**config.mk**
```make
export PLATFORM = asap7
export DESIGN_NAME = ascii_dist_parser
export DESIGN_NICKNAME = d
export VERILOG_FILES = /design/src/rtl/ascii_pkg.sv /design/src/rtl/ascii_char_class.sv /design/src/rtl/ascii_dist_parser.sv
export SDC_FILE = /design/constraint.sdc
export NUM_CORES = 1
export LEC_CHECK = 0
export BUFFER_PORTS_ARGS = -buffer_cell BUFx2_ASAP7_75t_R
export CORE_ASPECT_RATIO = 0.6
export CORE_MARGIN = 1
export CORE_UTILIZATION = 45
export CORNER = WC
export DETAILED_ROUTE_END_ITERATION = 8
export HOLD_SLACK_MARGIN = 3.0
export PLACE_DENSITY = 0.62
export SLEW_MARGIN = 20
export SYNTH_ARGS = -nofsm -noshare
export SYNTH_HDL_FRONTEND = slang
export SYNTH_SLANG_ARGS = --single-unit
```
**constraint.sdc**
```tcl
# times in ps, capacitances in fF
create_clock -name clk -period 920 [get_ports clk]
set_clock_uncertainty 15 [all_clocks]
set_input_delay 92 -clock clk [delete_from_list [all_inputs] [get_ports clk]]
set_output_delay 92 -clock clk [all_outputs]
set_load 2 [all_outputs]
```
**src/rtl/ascii_pkg.sv**
```systemverilog
// Shared ASCII constants, parser state encoding and sizing helper for
// RX command parsers.
package ascii_pkg;

    localparam logic [7:0] ASC_0  = 8'h30;
    localparam logic [7:0] ASC_9  = 8'h39;
    localparam logic [7:0] ASC_CR = 8'h0D;
    localparam logic [7:0] ASC_LF = 8'h0A;

    typedef enum logic [1:0] {
        IDLE  = 2'd0,
        ACCUM = 2'd1,
        EMIT  = 2'd2,
        SKIP  = 2'd3
    } state_t;

    // Bits needed to hold the largest n-digit decimal number (10^n - 1).
    function automatic int unsigned acc_width(input int unsigned max_digits);
        int unsigned p;
        p = 1;
        for (int unsigned i = 0; i < max_digits; i++) begin
            p = p * 10;
        end
        return $clog2(p);
    endfunction

endpackage

```
**src/rtl/ascii_char_class.sv**
```systemverilog
// Classifies an ASCII byte as decimal digit or line terminator; inverse of
// the number-to-ASCII table.
module ascii_char_class
    import ascii_pkg::*;
#(
    parameter logic [7:0] TERM_CR = ASC_CR,
    parameter logic [7:0] TERM_LF = ASC_LF
) (
    input  logic [7:0] i_data,
    output logic       o_is_digit,
    output logic       o_is_term,
    output logic [3:0] o_digit
);

    logic [7:0] w_off;

    assign w_off      = i_data - ASC_0;
    assign o_is_digit = (i_data >= ASC_0) && (i_data <= ASC_9);
    assign o_is_term  = (i_data == TERM_CR) || (i_data == TERM_LF);
    assign o_digit    = 4'(w_off);

endmodule

```
**src/rtl/ascii_dist_parser.sv**
```systemverilog
// Assembles decimal ASCII lines from the RX FIFO into a DATA_W-bit value;
// malformed or out-of-range lines are dropped and flagged.
module ascii_dist_parser
    import ascii_pkg::*;
#(
    parameter int unsigned DATA_W     = 12,
    parameter int unsigned MAX_DIGITS = 4,
    parameter logic [7:0]  TERM_CR    = 8'h0D,
    parameter logic [7:0]  TERM_LF    = 8'h0A
) (
    input  logic              clk,
    input  logic              rst_n,
    input  logic [7:0]        i_rx_data,
    input  logic              i_rx_valid,
    output logic              o_rx_pop,
    output logic [DATA_W-1:0] o_value,
    output logic              o_value_valid,
    output logic              o_err,
    output logic              o_busy
);

    localparam int unsigned ACC_W = acc_width(MAX_DIGITS);
    localparam int unsigned CNT_W = $clog2(MAX_DIGITS + 1);
    localparam logic [ACC_W-1:0] MAX_VAL = ACC_W'((1 << DATA_W) - 1);
    localparam logic [CNT_W-1:0] MAX_CNT = CNT_W'(MAX_DIGITS);

    state_t             r_state, w_next;
    logic [ACC_W-1:0]   r_acc, w_acc;
    logic [CNT_W-1:0]   r_cnt, w_cnt;
    logic [DATA_W-1:0]  r_value;
    logic               r_value_valid, r_err, r_busy;
    logic               w_pop, w_load, w_err;
    logic               w_is_digit, w_is_term;
    logic [3:0]         w_digit;
    logic [ACC_W-1:0]   w_acc_x10;

    ascii_char_class #(
        .TERM_CR (TERM_CR),
        .TERM_LF (TERM_LF)
    ) u_class (
        .i_data     (i_rx_data),
        .o_is_digit (w_is_digit),
        .o_is_term  (w_is_term),
        .o_digit    (w_digit)
    );

    // Pop is held low through reset so the FIFO is never drained while idle.
    assign w_pop     = i_rx_valid && (r_state != EMIT) && rst_n;
    assign w_acc_x10 = (r_acc << 3) + (r_acc << 1) + ACC_W'(w_digit);

    always_ff @(posedge clk or negedge rst_n) begin
        if (!rst_n) begin
            r_state       <= IDLE;
            r_acc         <= '0;
            r_cnt         <= '0;
            r_value       <= '0;
            r_value_valid <= 1'b0;
            r_err         <= 1'b0;
            r_busy        <= 1'b0;
        end else begin
            r_state       <= w_next;
            r_acc         <= w_acc;
            r_cnt         <= w_cnt;
            r_value_valid <= w_load;
            r_err         <= w_err;
            r_busy        <= (w_next == ACCUM) || (w_next == SKIP);
            if (w_load) begin
                r_value <= r_acc[DATA_W-1:0];
            end
        end
    end

    always_comb begin
        w_next = r_state;
        w_acc  = r_acc;
        w_cnt  = r_cnt;
        w_load = 1'b0;
        w_err  = 1'b0;
        case (r_state)
            IDLE: begin
                if (w_pop) begin
                    if (w_is_digit) begin
                        w_acc  = ACC_W'(w_digit);
                        w_cnt  = CNT_W'(1);
                        w_next = ACCUM;
                    end else if (!w_is_term) begin
                        w_next = SKIP;
                    end
                end
            end
            ACCUM: begin
                if (w_pop) begin
                    if (w_is_digit && (r_cnt < MAX_CNT)) begin
                        w_acc = w_acc_x10;
                        w_cnt = r_cnt + CNT_W'(1);
                    end else if (w_is_term) begin
                        w_acc = '0;
                        w_cnt = '0;
                        if (r_acc <= MAX_VAL) begin
                            w_load = 1'b1;
                            w_next = EMIT;
                        end else begin
                            w_err  = 1'b1;
                            w_next = IDLE;
                        end
                    end else begin
                        // Too many digits or a stray character: drop rest of line.
                        w_acc  = '0;
                        w_cnt  = '0;
                        w_next = SKIP;
                    end
                end
            end
            EMIT: begin
                w_acc  = '0;
                w_cnt  = '0;
                w_next = IDLE;
            end
            SKIP: begin
                if (w_pop && w_is_term) begin
                    w_err  = 1'b1;
                    w_acc  = '0;
                    w_cnt  = '0;
                    w_next = IDLE;
                end
            end
            default: w_next = IDLE;
        endcase
    end

    assign o_rx_pop      = w_pop;
    assign o_value       = r_value;
    assign o_value_valid = r_value_valid;
    assign o_err         = r_err;
    assign o_busy        = r_busy;

endmodule

```
After elaboration in Yosys (flattened, before gate mapping). Index checks and enable logic that the tools add are counted. W data, S select, Z words.

$lt $le $gt $ge: 4. Equality and inequality tests: 12. Add/subtract/negate cells: 4. Mux-type cells: 32. Reduce and logical (&&, ||, !) cells: 9.

Operators by type and width (count): $mux W14 (5); $pmux W14 S4 (1); $eq A8 B4 Y1 const B (2); $mux W2 (8); $mux W3 (5); $add A14 B14 Y14 (1); $add A14 B4 Y14 (1); $le A14 B12 Y1 const B (1); $pmux W3 S4 (1); $mux W1 (10); $ne A2 B2 Y1 const B (5); $ge A8 B6 Y1 const B (1); $le A8 B6 Y1 const B (1); $pmux W2 S4 (1); $eq A2 B2 Y1 const B (3); $logic_and A1 B1 Y1 (5); $eq A2 B1 Y1 const B (2); $reduce_and A4 Y1 (1); $sub A4 B1 Y4 const B (1); $add A3 B1 Y3 const B (1); $lt A3 B3 Y1 const B (1); $logic_not A2 Y1 (1); $logic_or A1 B1 Y1 (2); $pmux W1 S2 (1).

Word-level logic and storage cells: 68. Register bits: 34. Input port bits: 11. Output and inout port bits: 16.

Longest topological paths before layout. Gate-level depths: netlist of the first run.

Depth after elaboration: 8. Depth in mapped cells: 13. Gate-level depth less buffers: 11.

Cells and area by module. Synthesis of the first run repeated with hierarchy kept, for this count alone.

Cells, all modules: 291. Area, all modules: 39.002 um2.

Modules (own cells, without submodules): ascii_dist_parser (instances 1, area an instance 37.689 um2, sequential area each 12.510 um2, cells an instance 277); ascii_char_class (instances 1, area an instance 1.312 um2, sequential area each 0.000 um2, cells an instance 14).

Worst setup path before layout of the first run. No wires, ideal clock.

Path type: reg2reg. Start: register r_acc[2]. End: register r_acc[13]. Stages on the path, launching flop included: 12. Arrival time: 694.0 ps. Library setup time: 10.9 ps. Path slack: 200.1 ps. Period minus slack after synthesis: 719.9 ps. Data required time: 894.1 ps. Buffers on the path: 1. Cells stage by stage: DFFASRHQNx1 -> FAx1 -> OA21x2 -> FAx1 -> OR2x2 -> OAI22x1 -> AO22x1 -> AO32x1 -> AND3x1 -> OR3x1 -> AO32x1 -> BUFx3.

Word-level cells in the longest chain between the ends: 5.

Ends and longest elaborated chain: from (decl) (line ascii_dist_parser.sv:28) `logic [ACC_W-1:0] r_acc, w_acc;`; from (signal assigned) (line ascii_dist_parser.sv:62) `r_acc <= w_acc;`; $add A14 B14 Y14 (line ascii_dist_parser.sv:49) `assign w_acc_x10 = (r_acc << 3) + (r_acc << 1) + ACC_W'(w_digit);`; $add A14 B4 Y14 (line ascii_dist_parser.sv:49); $mux W14 (line ascii_dist_parser.sv:93) `if (w_is_digit && (r_cnt < MAX_CNT)) begin`; $mux W14 (line ascii_dist_parser.sv:92) `if (w_pop) begin`; $pmux W14 S4 (line ascii_dist_parser.sv:79) `case (r_state)`.

Every way passes these cells. The select of a mux whose other input is x is not followed. A chain may end at the register's enable or synchronous reset.

Worst setup path after layout of the first run. Ends and elaborated chain as after synthesis.

==> tab_implementation.tex, run 1 <==
\begin{tabular}{lr}
\hline
Metric & Value \\
\hline
\multicolumn{2}{l}{\textbf{Global route}} \\
\quad Global-route usage over all layers & 7.493\% \\
\quad First-pass GRT wire length & approximately 1100 um \\
\quad Via count of the first global-routing pass & roughly 2,400 \\
\quad Maximum number of pins on one net before global-route repair & 20 \\
\quad Congestion Overflow GR & 0 \\
\multicolumn{2}{l}{\textbf{Detailed routing}} \\
\quad M4 wire length & between 50 and 60 um \\
\quad Top routing layer in use & M5 \\
\quad Post-route M2 wirelength & 302 um \\
\quad Starting DRC count in detailed routing & 34 \\
\quad Number of antenna-violating nets in the routed design & 0 \\
\quad Via total after detailed routing & 2,536 \\
\quad First-pass iteration count of the detailed router & 4 \\
\quad Final wirelength & 689 um \\
\quad DRC violation count after routing & 0 \\
\quad Detailed-route vias per instance & 6.891 \\
\quad Average routed wire per standard cell & 1.872 um \\
\quad Wire length on M3 & about 310 um \\
\multicolumn{2}{l}{\textbf{STA}} \\
\quad Setup slack of the critical path after layout & 159.7 ps \\
\quad Setup violations, final & 0 \\
\quad Setup repair after global routing missed its margin & false \\
\quad Hold WS & 12.68 ps \\
\quad Max transition margin & between 40\% and 50\% \\
\quad Count of pins over their slew limit & 0 \\
\quad Transition time of the tightest slew-check pin & between 150 and 200 ps \\
\quad Post-route setup TNS & 0 ps \\
\quad Max Fclk & 1.315 GHz \\
\quad Total count of hold-check failures in the final report & 0 \\
\quad Tcrit/Tclk final & slightly above 80\% \\
\quad Tmin final & 760.3 ps \\
\multicolumn{2}{l}{\textbf{Clock network}} \\
\quad Total of hold buffers inserted after clock tree synthesis & 0 \\
\quad Clock tree from TritonCTS & done \\
\quad Later-pin clock latency in the skew report & 79 ps \\
\quad Clock Sinks & 33 \\
\quad Setup repair bufs after CTS & 0 \\
\quad Total number of H-tree levels & 2 \\
\quad Worst-case clock buffer depth & 2 \\
\quad Number of gates resized after CTS & 0 \\
\quad Clock buffers created by TritonCTS & 5 \\
\quad Cell at the root of the clock tree & BUFx4 \\
\quad Clock slew at the register clock pins of the worst setup and hold paths & $\sim$31 ps \\
\multicolumn{2}{l}{\textbf{Floorplanning}} \\
\quad Height of the die & 8.949 um \\
\quad Rows & 25 \\
\quad Initial core utilization & 46.65\% \\
\quad Core region area & 77.64 sq um \\
\quad Floorplan die area & 121.5 sq um \\
\quad Number of ports placed on the die boundary & 27 \\
\quad Width of the chip & 13.58 um \\
\multicolumn{2}{l}{\textbf{Synth}} \\
\quad Distinct cell type count of the synthesized netlist & 39 \\
\quad Yosys reg bits & 33 \\
\quad Register area share after synthesis & about 35\% \\
\quad Cell area after synthesis & 36.22 sq um \\
\quad Count of yosys warnings during synthesis & 1 \\
\quad Synthesized instance count & about 270 \\
\quad Leading area contributor after synthesis & DFFASRHQNx1 \\
\quad Area share of the largest cell type after synthesis & 34.54\% \\
\quad Post-Synthesis Mean Instance Area & 0.1336 sq um \\
\quad Leading cell types by total area after synthesis & DFFASRHQNx1 (35\%), XNOR2x2 (8.0\%), NAND2x1 (5.3\%), INVx1 (4.5\%), OA21x2 (4.2\%) \\
\multicolumn{2}{l}{\textbf{Layout}} \\
\quad Most frequent standard cell in the layout excluding fill and tap cells & INVx1 \\
\quad Most frequent cells in the layout & INVx1 (37), DFFASRHQNx1 (33), TIEHIx1 (33) \\
\quad Post-layout utilization of the core & between 50\% and 60\% \\
\quad Count of fill cells added during filler insertion & around 430 \\
\quad Post-synthesis to final-layout area growth & 10.83\% \\
\quad Register Area & 12.51 sq um \\
\quad Proportion of layout cells with a drive suffix above 1 & 32.70\% \\
\quad Number of nets at the end of the flow & 332 \\
\quad Final design area excluding fillers & roughly 40 sq um \\
\quad Area used by multi-input combinational logic & 20.15 sq um \\
\quad Total inserted antenna cells & 0 \\
\multicolumn{2}{l}{\textbf{Worst setup path}} \\
\quad Class of the most critical setup path & register to register \\
\quad End of the worst register-to-register path & r\_acc[13] \\
\quad Critical Path Sink Type & register \\
\quad Setup slack of the most critical reg-to-reg path & 160 ps \\
\quad Maximum fanout encountered on the critical timing path & 5 \\
\quad Worst Reg-to-Reg Cells & 10 \\
\quad Data required time of the worst path & 978 ps \\
\quad Startpoint of the lowest-slack register-to-register path & r\_acc[2] \\
\quad Arrival time of the worst setup path & 819 ps \\
\quad Crit path launch type & register \\
\multicolumn{2}{l}{\textbf{Placement}} \\
\quad Placed wire-length estimate & around 520 um \\
\quad Count of input and output buffers & 26 \\
\quad Area after detailed placement & slightly below 40 sq um \\
\quad Last weighted congestion value of the routability-driven placer & 0.5447 \\
\quad Pre-CTS WS & 162.7 ps \\
\multicolumn{2}{l}{\textbf{Power and ir drop}} \\
\quad Leakage & $\sim$460 nW \\
\quad Power density of the placed cells & 2025 nW/um\^{}2 \\
\quad Worst ir drop on vdd & $\sim$0.00060 V \\
\multicolumn{2}{l}{\textbf{Run}} \\
\quad Max\_cap viols & 0 \\
\multicolumn{2}{l}{\textbf{Status}} \\
\quad Result of the run & complete, no violations \\
\multicolumn{2}{l}{\textbf{Worst hold path}} \\
\quad Path class of the lowest-slack min-delay path & primary input to async pin \\
\hline
\end{tabular}
-- routing by layer --
metal	GRT usage [%]	vias up
M6	0	0
M4	2.498	25
M2	18.45	1417
M5	1.728	0
M7	0	-
M1	-	959
M3	13.90	135
-- how the worst max path moves through the flow --
stage | start | end | slack [ps] | depth (start not counted)
4_1_cts | r_acc[2] | r_acc[13] | 158 | 10
2_1_floorplan | r_acc[2] | r_acc[13] | 200 | 11
3_3_place_gp | i_rx_data[3] | r_acc[11] | 190 | 12
5_1_grt | r_acc[2] | r_acc[13] | 133 | 10
6_report | r_acc[2] | r_acc[13] | 160 | 10
3_5_place_dp | r_acc[2] | r_acc[11] | 163 | 10
-- state kept, by name (all words and copies together) (netlist names) --
name           flops
o_busy             1
r_state            1
r_cnt              3
o_value           12
r_acc             14
o_value_valid      1
o_err              1
-- critical path: stages (launching register included) --
cell	delay, ps
DFFASRHQNx1	135
FAx1	174
OA21x2	54
FAx1	57
OR2x2	58
OAI22x1	16
AO22x1	51
AO32x1	61
AND3x1	37
OR3x1	45
AO32x1	48
-- cell usage after synthesis --
| cell | count |
|---|---|
| INVx2 | 1 |
| AOI22x1 | 1 |
| NOR2x1 | 15 |
| XNOR2x2 | 18 |
| MAJx2 | 3 |
| BUFx12f | 1 |
| AOI211x1 | 1 |
| OR4x1 | 2 |
| XOR2x2 | 7 |
| AOI21x1 | 1 |
| AND2x2 | 12 |
| NAND2x1 | 22 |
| AOI221x1 | 1 |
| XOR2x1 | 1 |
| BUFx2 | 15 |
| OR5x1 | 1 |
| OR2x2 | 6 |
| INVx5 | 1 |
| AO222x2 | 1 |
| AND3x1 | 8 |
| OR3x1 | 7 |
| AO221x2 | 1 |
| NAND3x1 | 1 |
| AO32x1 | 10 |
| AO221x1 | 4 |
| TIEHIx1 | 1 |
| OAI22x1 | 5 |
| BUFx4f | 1 |
| FAx1 | 3 |
| DFFASRHQNx1 | 33 |
| OA211x2 | 3 |
| BUFx3 | 3 |
| AO21x1 | 14 |
| AO211x2 | 1 |
| AO22x1 | 3 |
| OA21x2 | 15 |
| OAI21x1 | 3 |
| INVx1 | 37 |
| AND4x1 | 8 |
-- through the flow --
| step | power, mW | cells |
|---|---|---|
| 2_1_floorplan | 0.05537 | 303 |
| 4_1_cts | 0.08189 | 368 |
| 5_1_grt | 0.08463 | 368 |
| 3_3_place_gp | 0.05961 | 361 |
| 3_5_place_dp | 0.05969 | 361 |
| 6_report | 0.08128 | 368 |
-- logic make-up after synthesis --
logic type / share of synthesized area (%)
AOI/OAI and AO/OA: 20.81
other: 0.1208
adders and majority gates: 2.778
buffers and inverters: 9.702
DFF: 34.54
xor gates and xnor gates: 11.55
and+or+nand+nor: 20.49
-- power breakdown --
part           internal (mW)  switching, mW  leakage, nW  total, mW
Clock                 0.0113         0.0108         12.5     0.0221
Combinational         0.0117         0.0147          377     0.0268
Sequential            0.0282        0.00406         74.5     0.0323
-- cell type report --
cell class	count	share of cell area (%)
tie	33	3.596
timing repair buffer	28	5.085
tap	50	3.632
inverter	39	4.432
sequential	33	31.17
clock buffer	7	1.889
multi-input combinational	178	50.20
Power figures use the tool's default switching activity.
==> run 2, diff against run 1 <==
==> constraint.sdc (replaced) <==
# times in ps, capacitances in fF
create_clock -name clk -period 770 [get_ports clk]
set_clock_uncertainty 15 [all_clocks]
set_input_delay 77 -clock clk [delete_from_list [all_inputs] [get_ports clk]]
set_output_delay 77 -clock clk [all_outputs]
set_load 2 [all_outputs]
==> run 2 against run 1 <==
Sequential share of layout area decreased by 0.59 points. Largest power group unchanged. Clock power increased by 19%. Critical endpoint unchanged. Final cell count rose by 1.9%. Combinational power up 22%. Routed wire length up 3.0%. Via count grew 1.7%. Flip-flop and latch count unchanged. Global-route usage increased by 0.26 points. Sequential power grew 19%. First-iteration DRC count rose to 2.5 times the previous value. Clock-buffer cell count stayed put. Non-clock buffer count grew 7. Highest routed layer unchanged.
==> tab_implementation.tex, run 2 (synthesized netlist as in run 1, its figures left out) <==
\begin{tabular}{lr}
\hline
Metric & Value \\
\hline
\multicolumn{2}{l}{\textbf{Global route}} \\
\quad First-pass GRT wire length & 1165 um \\
\quad Congestion Overflow GR & 0 \\
\quad Global-route usage over all layers & about 7.8\% \\
\quad Via count of the first global-routing pass & 2,398 \\
\quad Maximum number of pins on one net before global-route repair & 34 \\
\multicolumn{2}{l}{\textbf{Detailed routing}} \\
\quad Detailed-route vias per instance & 6.880 \\
\quad Final wirelength & slightly above 700 um \\
\quad Average routed wire per standard cell & 1.893 um \\
\quad Starting DRC count in detailed routing & 85 \\
\quad Number of antenna-violating nets in the routed design & 0 \\
\quad First-pass iteration count of the detailed router & 4 \\
\quad DRC violation count after routing & 0 \\
\quad Via total after detailed routing & 2,580 \\
\multicolumn{2}{l}{\textbf{STA}} \\
\quad Max transition margin & between 40\% and 50\% \\
\quad Total count of hold-check failures in the final report & 0 \\
\quad Tmin final & approximately 730 ps \\
\quad Max Fclk & roughly 1.4 GHz \\
\quad Setup repair after global routing missed its margin & false \\
\quad Tcrit/Tclk final & between 90\% and 100\% \\
\quad Transition time of the tightest slew-check pin & between 150 and 200 ps \\
\quad Post-route setup TNS & 0 ps \\
\quad Count of pins over their slew limit & 0 \\
\quad Setup violations, final & 0 \\
\multicolumn{2}{l}{\textbf{Placement}} \\
\quad Count of input and output buffers & 26 \\
\quad Placed wire-length estimate & 538 um \\
\quad Area after detailed placement & between 30 and 40 sq um \\
\quad Last weighted congestion value of the routability-driven placer & 0.5334 \\
\multicolumn{2}{l}{\textbf{Clock network}} \\
\quad Clock Sinks & 33 \\
\quad Total number of H-tree levels & 2 \\
\quad Later-pin clock latency in the skew report & 79 ps \\
\quad Worst-case clock buffer depth & 2 \\
\quad Number of gates resized after CTS & 0 \\
\quad Clock buffers created by TritonCTS & 5 \\
\quad Clock tree from TritonCTS & done \\
\quad Setup repair bufs after CTS & 0 \\
\quad Total of hold buffers inserted after clock tree synthesis & 0 \\
\quad Cell at the root of the clock tree & BUFx4 \\
\quad Clock slew at the register clock pins of the worst setup and hold paths & 30 ps \\
\multicolumn{2}{l}{\textbf{Status}} \\
\quad Result of the run & complete, no violations \\
\multicolumn{2}{l}{\textbf{Layout}} \\
\quad Max reg flops & 14 \\
\quad Register Area & 12.51 sq um \\
\quad Register ranked first by flip-flop count & r\_acc \\
\quad Count of fill cells added during filler insertion & roughly 430 \\
\quad Total inserted antenna cells & 0 \\
\quad Number of nets at the end of the flow & 339 \\
\quad Most frequent standard cell in the layout excluding fill and tap cells & INVx1 \\
\quad Most frequent cells in the layout & INVx1 (37), DFFASRHQNx1 (33), TIEHIx1 (33) \\
\quad Post-synthesis to final-layout area growth & 12.96\% \\
\quad Proportion of layout cells with a drive suffix above 1 & 34.15\% \\
\quad Area used by multi-input combinational logic & $\sim$20 sq um \\
\quad Post-layout utilization of the core & roughly 53\% \\
\quad Final design area excluding fillers & roughly 41 sq um \\
\multicolumn{2}{l}{\textbf{Worst hold path}} \\
\quad Path class of the lowest-slack min-delay path & primary input to async pin \\
\multicolumn{2}{l}{\textbf{Worst setup path}} \\
\quad Maximum fanout encountered on the critical timing path & 5 \\
\quad Class of the most critical setup path & register to register \\
\quad Crit path launch type & register \\
\quad Data required time of the worst path & 827 ps \\
\quad Critical Path Sink Type & register \\
\quad Arrival time of the worst setup path & 787 ps \\
\multicolumn{2}{l}{\textbf{Floorplanning}} \\
\quad Rows & 25 \\
\quad Height of the die & 8.949 um \\
\quad Floorplan die area & 121.5 sq um \\
\quad Core region area & roughly 78 sq um \\
\quad Width of the chip & 13.58 um \\
\quad Number of ports placed on the die boundary & 27 \\
\quad Initial core utilization & 46.65\% \\
\multicolumn{2}{l}{\textbf{Power and ir drop}} \\
\quad Worst ir drop on vdd & around 0.00094 V \\
\quad Leakage & around 480 nW \\
\quad Post-layout power & approximately 0.097 mW \\
\quad Power density of the placed cells & 2382 nW/um\^{}2 \\
\multicolumn{2}{l}{\textbf{Run}} \\
\quad Max\_cap viols & 0 \\
\hline
\end{tabular}
run 2: changes by cell type in the layout (fill, tap and decap cells not counted):
cell and change:
BUFx2 +3, BUFx6f +3, BUFx4f +1
run 2: cell type report:
| class | count | share of cell area (%) |
|---|---|---|
| clock buffer | 7 | 1.853 |
| inverter | 39 | 4.348 |
| multi-input combinational | 178 | 49.25 |
| sequential | 33 | 30.58 |
| tap | 50 | 3.564 |
| tie | 33 | 3.528 |
| timing repair buffer | 35 | 6.878 |
run 2: final timing paths:
check                           cells past startpoint  slack [ps]     endpoint    startpoint
worst min register to register                      2          88   o_value[2]    o_value[2]
max in group asynchronous                           3         631   o_value[3]         rst_n
worst max register to register                     10          41    r_acc[13]      r_acc[0]
worst min-delay path                                2          20  o_value[11]         rst_n
worst max-delay path                               10          41    r_acc[13]      r_acc[0]
min in group clk                                    2          37     r_acc[1]  i_rx_data[1]
run 2: critical path, stage by stage (launching register included):
cell and delay [ps]:
DFFASRHQNx1 120, FAx1 163, OA21x2 50, FAx1 61
OR2x2 59, OAI22x1 17, AO22x1 47, AO32x1 59
AND3x1 36, OR3x1 45, AO32x1 48
run 2: per-stage QoR:
| step | instances | worst slack (ps) | hold slack, ps |
|---|---|---|---|
| 2_1_floorplan | 303 | 50.10 | 33.75 |
| 3_3_place_gp | 364 | 57.21 | 87.92 |
| 3_5_place_dp | 366 | 43.39 | 87.69 |
| 4_1_cts | 373 | 40.76 | 34.78 |
| 5_1_grt | 375 | 16.67 | 19.25 |
| 6_report | 375 | 40.65 | 19.96 |
run 2: power breakdown:
part	switching, mW	total (mW)	leakage, nW	internal (mW)
sequential	0.00453	0.0383	74.5	0.0337
clock	0.0127	0.0263	12.5	0.0135
combinational	0.0180	0.0328	395	0.0144
run 2: metal layers:
layer	wire length, um	vias up	GRT usage [%]
M1	-	973	-
M2	307	1442	19.37
M3	307	136	13.34
M4	73	29	3.130
M5	22	0	2.304
M6	0	0	0
M7	0	-	0
==> run 3, diff against run 2 <==
==> constraint.sdc (replaced) <==
# times in ps, capacitances in fF
create_clock -name clk -period 830 [get_ports clk]
set_clock_uncertainty 15 [all_clocks]
set_input_delay 83 -clock clk [delete_from_list [all_inputs] [get_ports clk]]
set_output_delay 83 -clock clk [all_outputs]
set_load 2 [all_outputs]
==> run 3 against run 2 <==
Via count up 1.1%. Maximum frequency down 1.9%. Worst setup slack better by 46 ps. Clock power up 20%. Combinational power down 8.2%. Hold slack worse by 9.2 ps. Sequential power down 6.3%. First-iteration DRC count down 41%. Clock-buffer cell count up 1. Critical path type unchanged.
==> tab_implementation.tex, run 3 (synthesized netlist as in run 1, its figures left out) <==
\begin{tabular}{lr}
\hline
Metric & Value \\
\hline
\multicolumn{2}{l}{\textbf{Layout}} \\
\quad Number of nets at the end of the flow & 336 \\
\quad Total inserted antenna cells & 0 \\
\quad Most frequent standard cell in the layout excluding fill and tap cells & INVx1 \\
\quad Post-layout utilization of the core & 52.96\% \\
\quad Max reg flops & 14 \\
\quad Count of fill cells added during filler insertion & $\sim$440 \\
\quad Most frequent cells in the layout & INVx1 (37), DFFASRHQNx1 (33), TIEHIx1 (33) \\
\quad Post-synthesis to final-layout area growth & 13.53\% \\
\quad Register ranked first by flip-flop count & r\_acc \\
\quad Final design area excluding fillers & 41.12 sq um \\
\quad Register Area & $\sim$13 sq um \\
\quad Area used by multi-input combinational logic & 20.15 sq um \\
\quad Proportion of layout cells with a drive suffix above 1 & 33.75\% \\
\multicolumn{2}{l}{\textbf{Detailed routing}} \\
\quad Via total after detailed routing & roughly 2,600 \\
\quad First-pass iteration count of the detailed router & 3 \\
\quad Number of antenna-violating nets in the routed design & 0 \\
\quad Final wirelength & 687 um \\
\quad Detailed-route vias per instance & 6.995 \\
\quad Starting DRC count in detailed routing & 50 \\
\quad DRC violation count after routing & 0 \\
\quad Average routed wire per standard cell & 1.842 um \\
\multicolumn{2}{l}{\textbf{Clock network}} \\
\quad Clock tree from TritonCTS & done \\
\quad Total of hold buffers inserted after clock tree synthesis & 0 \\
\quad Later-pin clock latency in the skew report & 80 ps \\
\quad Total number of H-tree levels & 2 \\
\quad Setup repair bufs after CTS & 0 \\
\quad Clock Sinks & 33 \\
\quad Worst-case clock buffer depth & 2 \\
\quad Cell at the root of the clock tree & BUFx4 \\
\quad Clock slew at the register clock pins of the worst setup and hold paths & 33 ps \\
\quad Number of gates resized after CTS & 0 \\
\quad Clock buffers created by TritonCTS & 5 \\
\multicolumn{2}{l}{\textbf{Worst hold path}} \\
\quad Path class of the lowest-slack min-delay path & primary input to async pin \\
\multicolumn{2}{l}{\textbf{STA}} \\
\quad Max transition margin & approximately 44\% \\
\quad Count of pins over their slew limit & 0 \\
\quad Post-route setup TNS & 0 ps \\
\quad Max Fclk & 1.345 GHz \\
\quad Total count of hold-check failures in the final report & 0 \\
\quad Setup repair after global routing missed its margin & false \\
\quad Setup violations, final & 0 \\
\quad Transition time of the tightest slew-check pin & about 180 ps \\
\quad Tcrit/Tclk final & a little under 90\% \\
\quad Tmin final & roughly 740 ps \\
\multicolumn{2}{l}{\textbf{Placement}} \\
\quad Count of input and output buffers & 26 \\
\quad Area after detailed placement & 39.64 sq um \\
\quad Last weighted congestion value of the routability-driven placer & 0.5444 \\
\quad Placed wire-length estimate & roughly 510 um \\
\multicolumn{2}{l}{\textbf{Status}} \\
\quad Result of the run & complete, no violations \\
\multicolumn{2}{l}{\textbf{Worst setup path}} \\
\quad Crit path launch type & register \\
\quad Stage delay of the slowest cell on the critical path & 165 ps \\
\quad Cell count along the critical path & 10 \\
\quad Cells along the critical path & FAx1 > OA21x2 > FAx1 > OR2x2 > OAI22x1 > AO22x1 > AO32x1 > AO21x1 > XNOR2x2 > OAI22x1 \\
\quad Maximum fanout encountered on the critical timing path & 5 \\
\quad Worst Reg-to-Reg Cells & 10 \\
\quad Startpoint of the lowest-slack register-to-register path & r\_acc[2] \\
\quad Combined buffer and inverter count along the critical path & 0 \\
\quad Cell with the largest stage delay on the worst path & FAx1 \\
\quad Data required time of the worst path & 860 ps \\
\quad Arrival time of the worst setup path & about 770 ps \\
\quad Critical Path Sink Type & register \\
\quad Largest delay contributor family on the critical path & compound AO/OA/AOI/OAI gates \\
\quad End of the worst register-to-register path & r\_acc[11] \\
\quad Setup slack of the most critical reg-to-reg path & 87 ps \\
\quad Class of the most critical setup path & register to register \\
\multicolumn{2}{l}{\textbf{Global route}} \\
\quad Maximum number of pins on one net before global-route repair & 34 \\
\quad Congestion Overflow GR & 0 \\
\quad Via count of the first global-routing pass & 2,333 \\
\quad First-pass GRT wire length & roughly 1100 um \\
\quad Global-route usage over all layers & under 10\% \\
\multicolumn{2}{l}{\textbf{Floorplanning}} \\
\quad Initial core utilization & a little under half \\
\quad Rows & 25 \\
\quad Floorplan die area & roughly 120 sq um \\
\quad Width of the chip & 13.58 um \\
\quad Number of ports placed on the die boundary & 27 \\
\quad Height of the die & around 8.9 um \\
\quad Core region area & $\sim$78 sq um \\
\multicolumn{2}{l}{\textbf{Power and ir drop}} \\
\quad Worst ir drop on vdd & 0.0006781 V \\
\quad Leakage & 487.1 nW \\
\quad Power density of the placed cells & 2373 nW/um\^{}2 \\
\quad Post-layout power & 0.09755 mW \\
\multicolumn{2}{l}{\textbf{Run}} \\
\quad Max\_cap viols & 0 \\
\hline
\end{tabular}
-- run 3: cell types whose count changed in the layout (fill, tap and decap cells not counted), sizes merged --
| cell | delta |
|---|---|
| BUF | -2 |
-- run 3: metrics by stage --
| step | worst slack [ps] | hold slack [ps] | std cells |
|---|---|---|---|
| finish | 86.76 | 10.71 | 373 |
| global route | 58.16 | 7.847 | 373 |
| CTS | 84.71 | 38.65 | 371 |
| detailed placement | 86.63 | 87.39 | 363 |
| global placement | 99.05 | 87.68 | 361 |
| floorplan | 110.1 | 39.75 | 303 |
-- run 3: per-layer routing --
metal  GRT usage (%)  up-vias  wire length (um)
M4             3.263       26                63
M6                 0        0                 0
M2             17.94     1469               304
M1                 -      968                 -
M7                 0        -                 0
M3             13.18      146               302
M5             1.764        0                15
-- run 3: area by class of cell --
class                      instances  share of cell area, %
clock buffer                       8                  2.589
inverter                          39                  4.326
multi-input combinational        178                  49.01
sequential                        33                  30.43
tap                               50                  3.546
tie                               33                  3.511
timing repair buffer              32                  6.596
-- run 3: worst max path at each step --
stage / slack (ps) / startpoint / endpoint
2_1_floorplan: 110 / r_acc[2] / r_acc[13]
3_3_place_gp: 99 / r_acc[2] / r_acc[11]
3_5_place_dp: 87 / r_acc[2] / r_acc[11]
4_1_cts: 85 / r_acc[2] / r_acc[11]
5_1_grt: 58 / r_acc[2] / r_acc[11]
6_report: 87 / r_acc[2] / r_acc[11]
-- run 3: where the power goes --
part | leakage, nW | internal, mW | total, mW | switching, mW
Combinational | 394 | 0.0134 | 0.0301 | 0.0163
Sequential | 74.5 | 0.0313 | 0.0359 | 0.00459
Clock | 19.1 | 0.0187 | 0.0315 | 0.0128
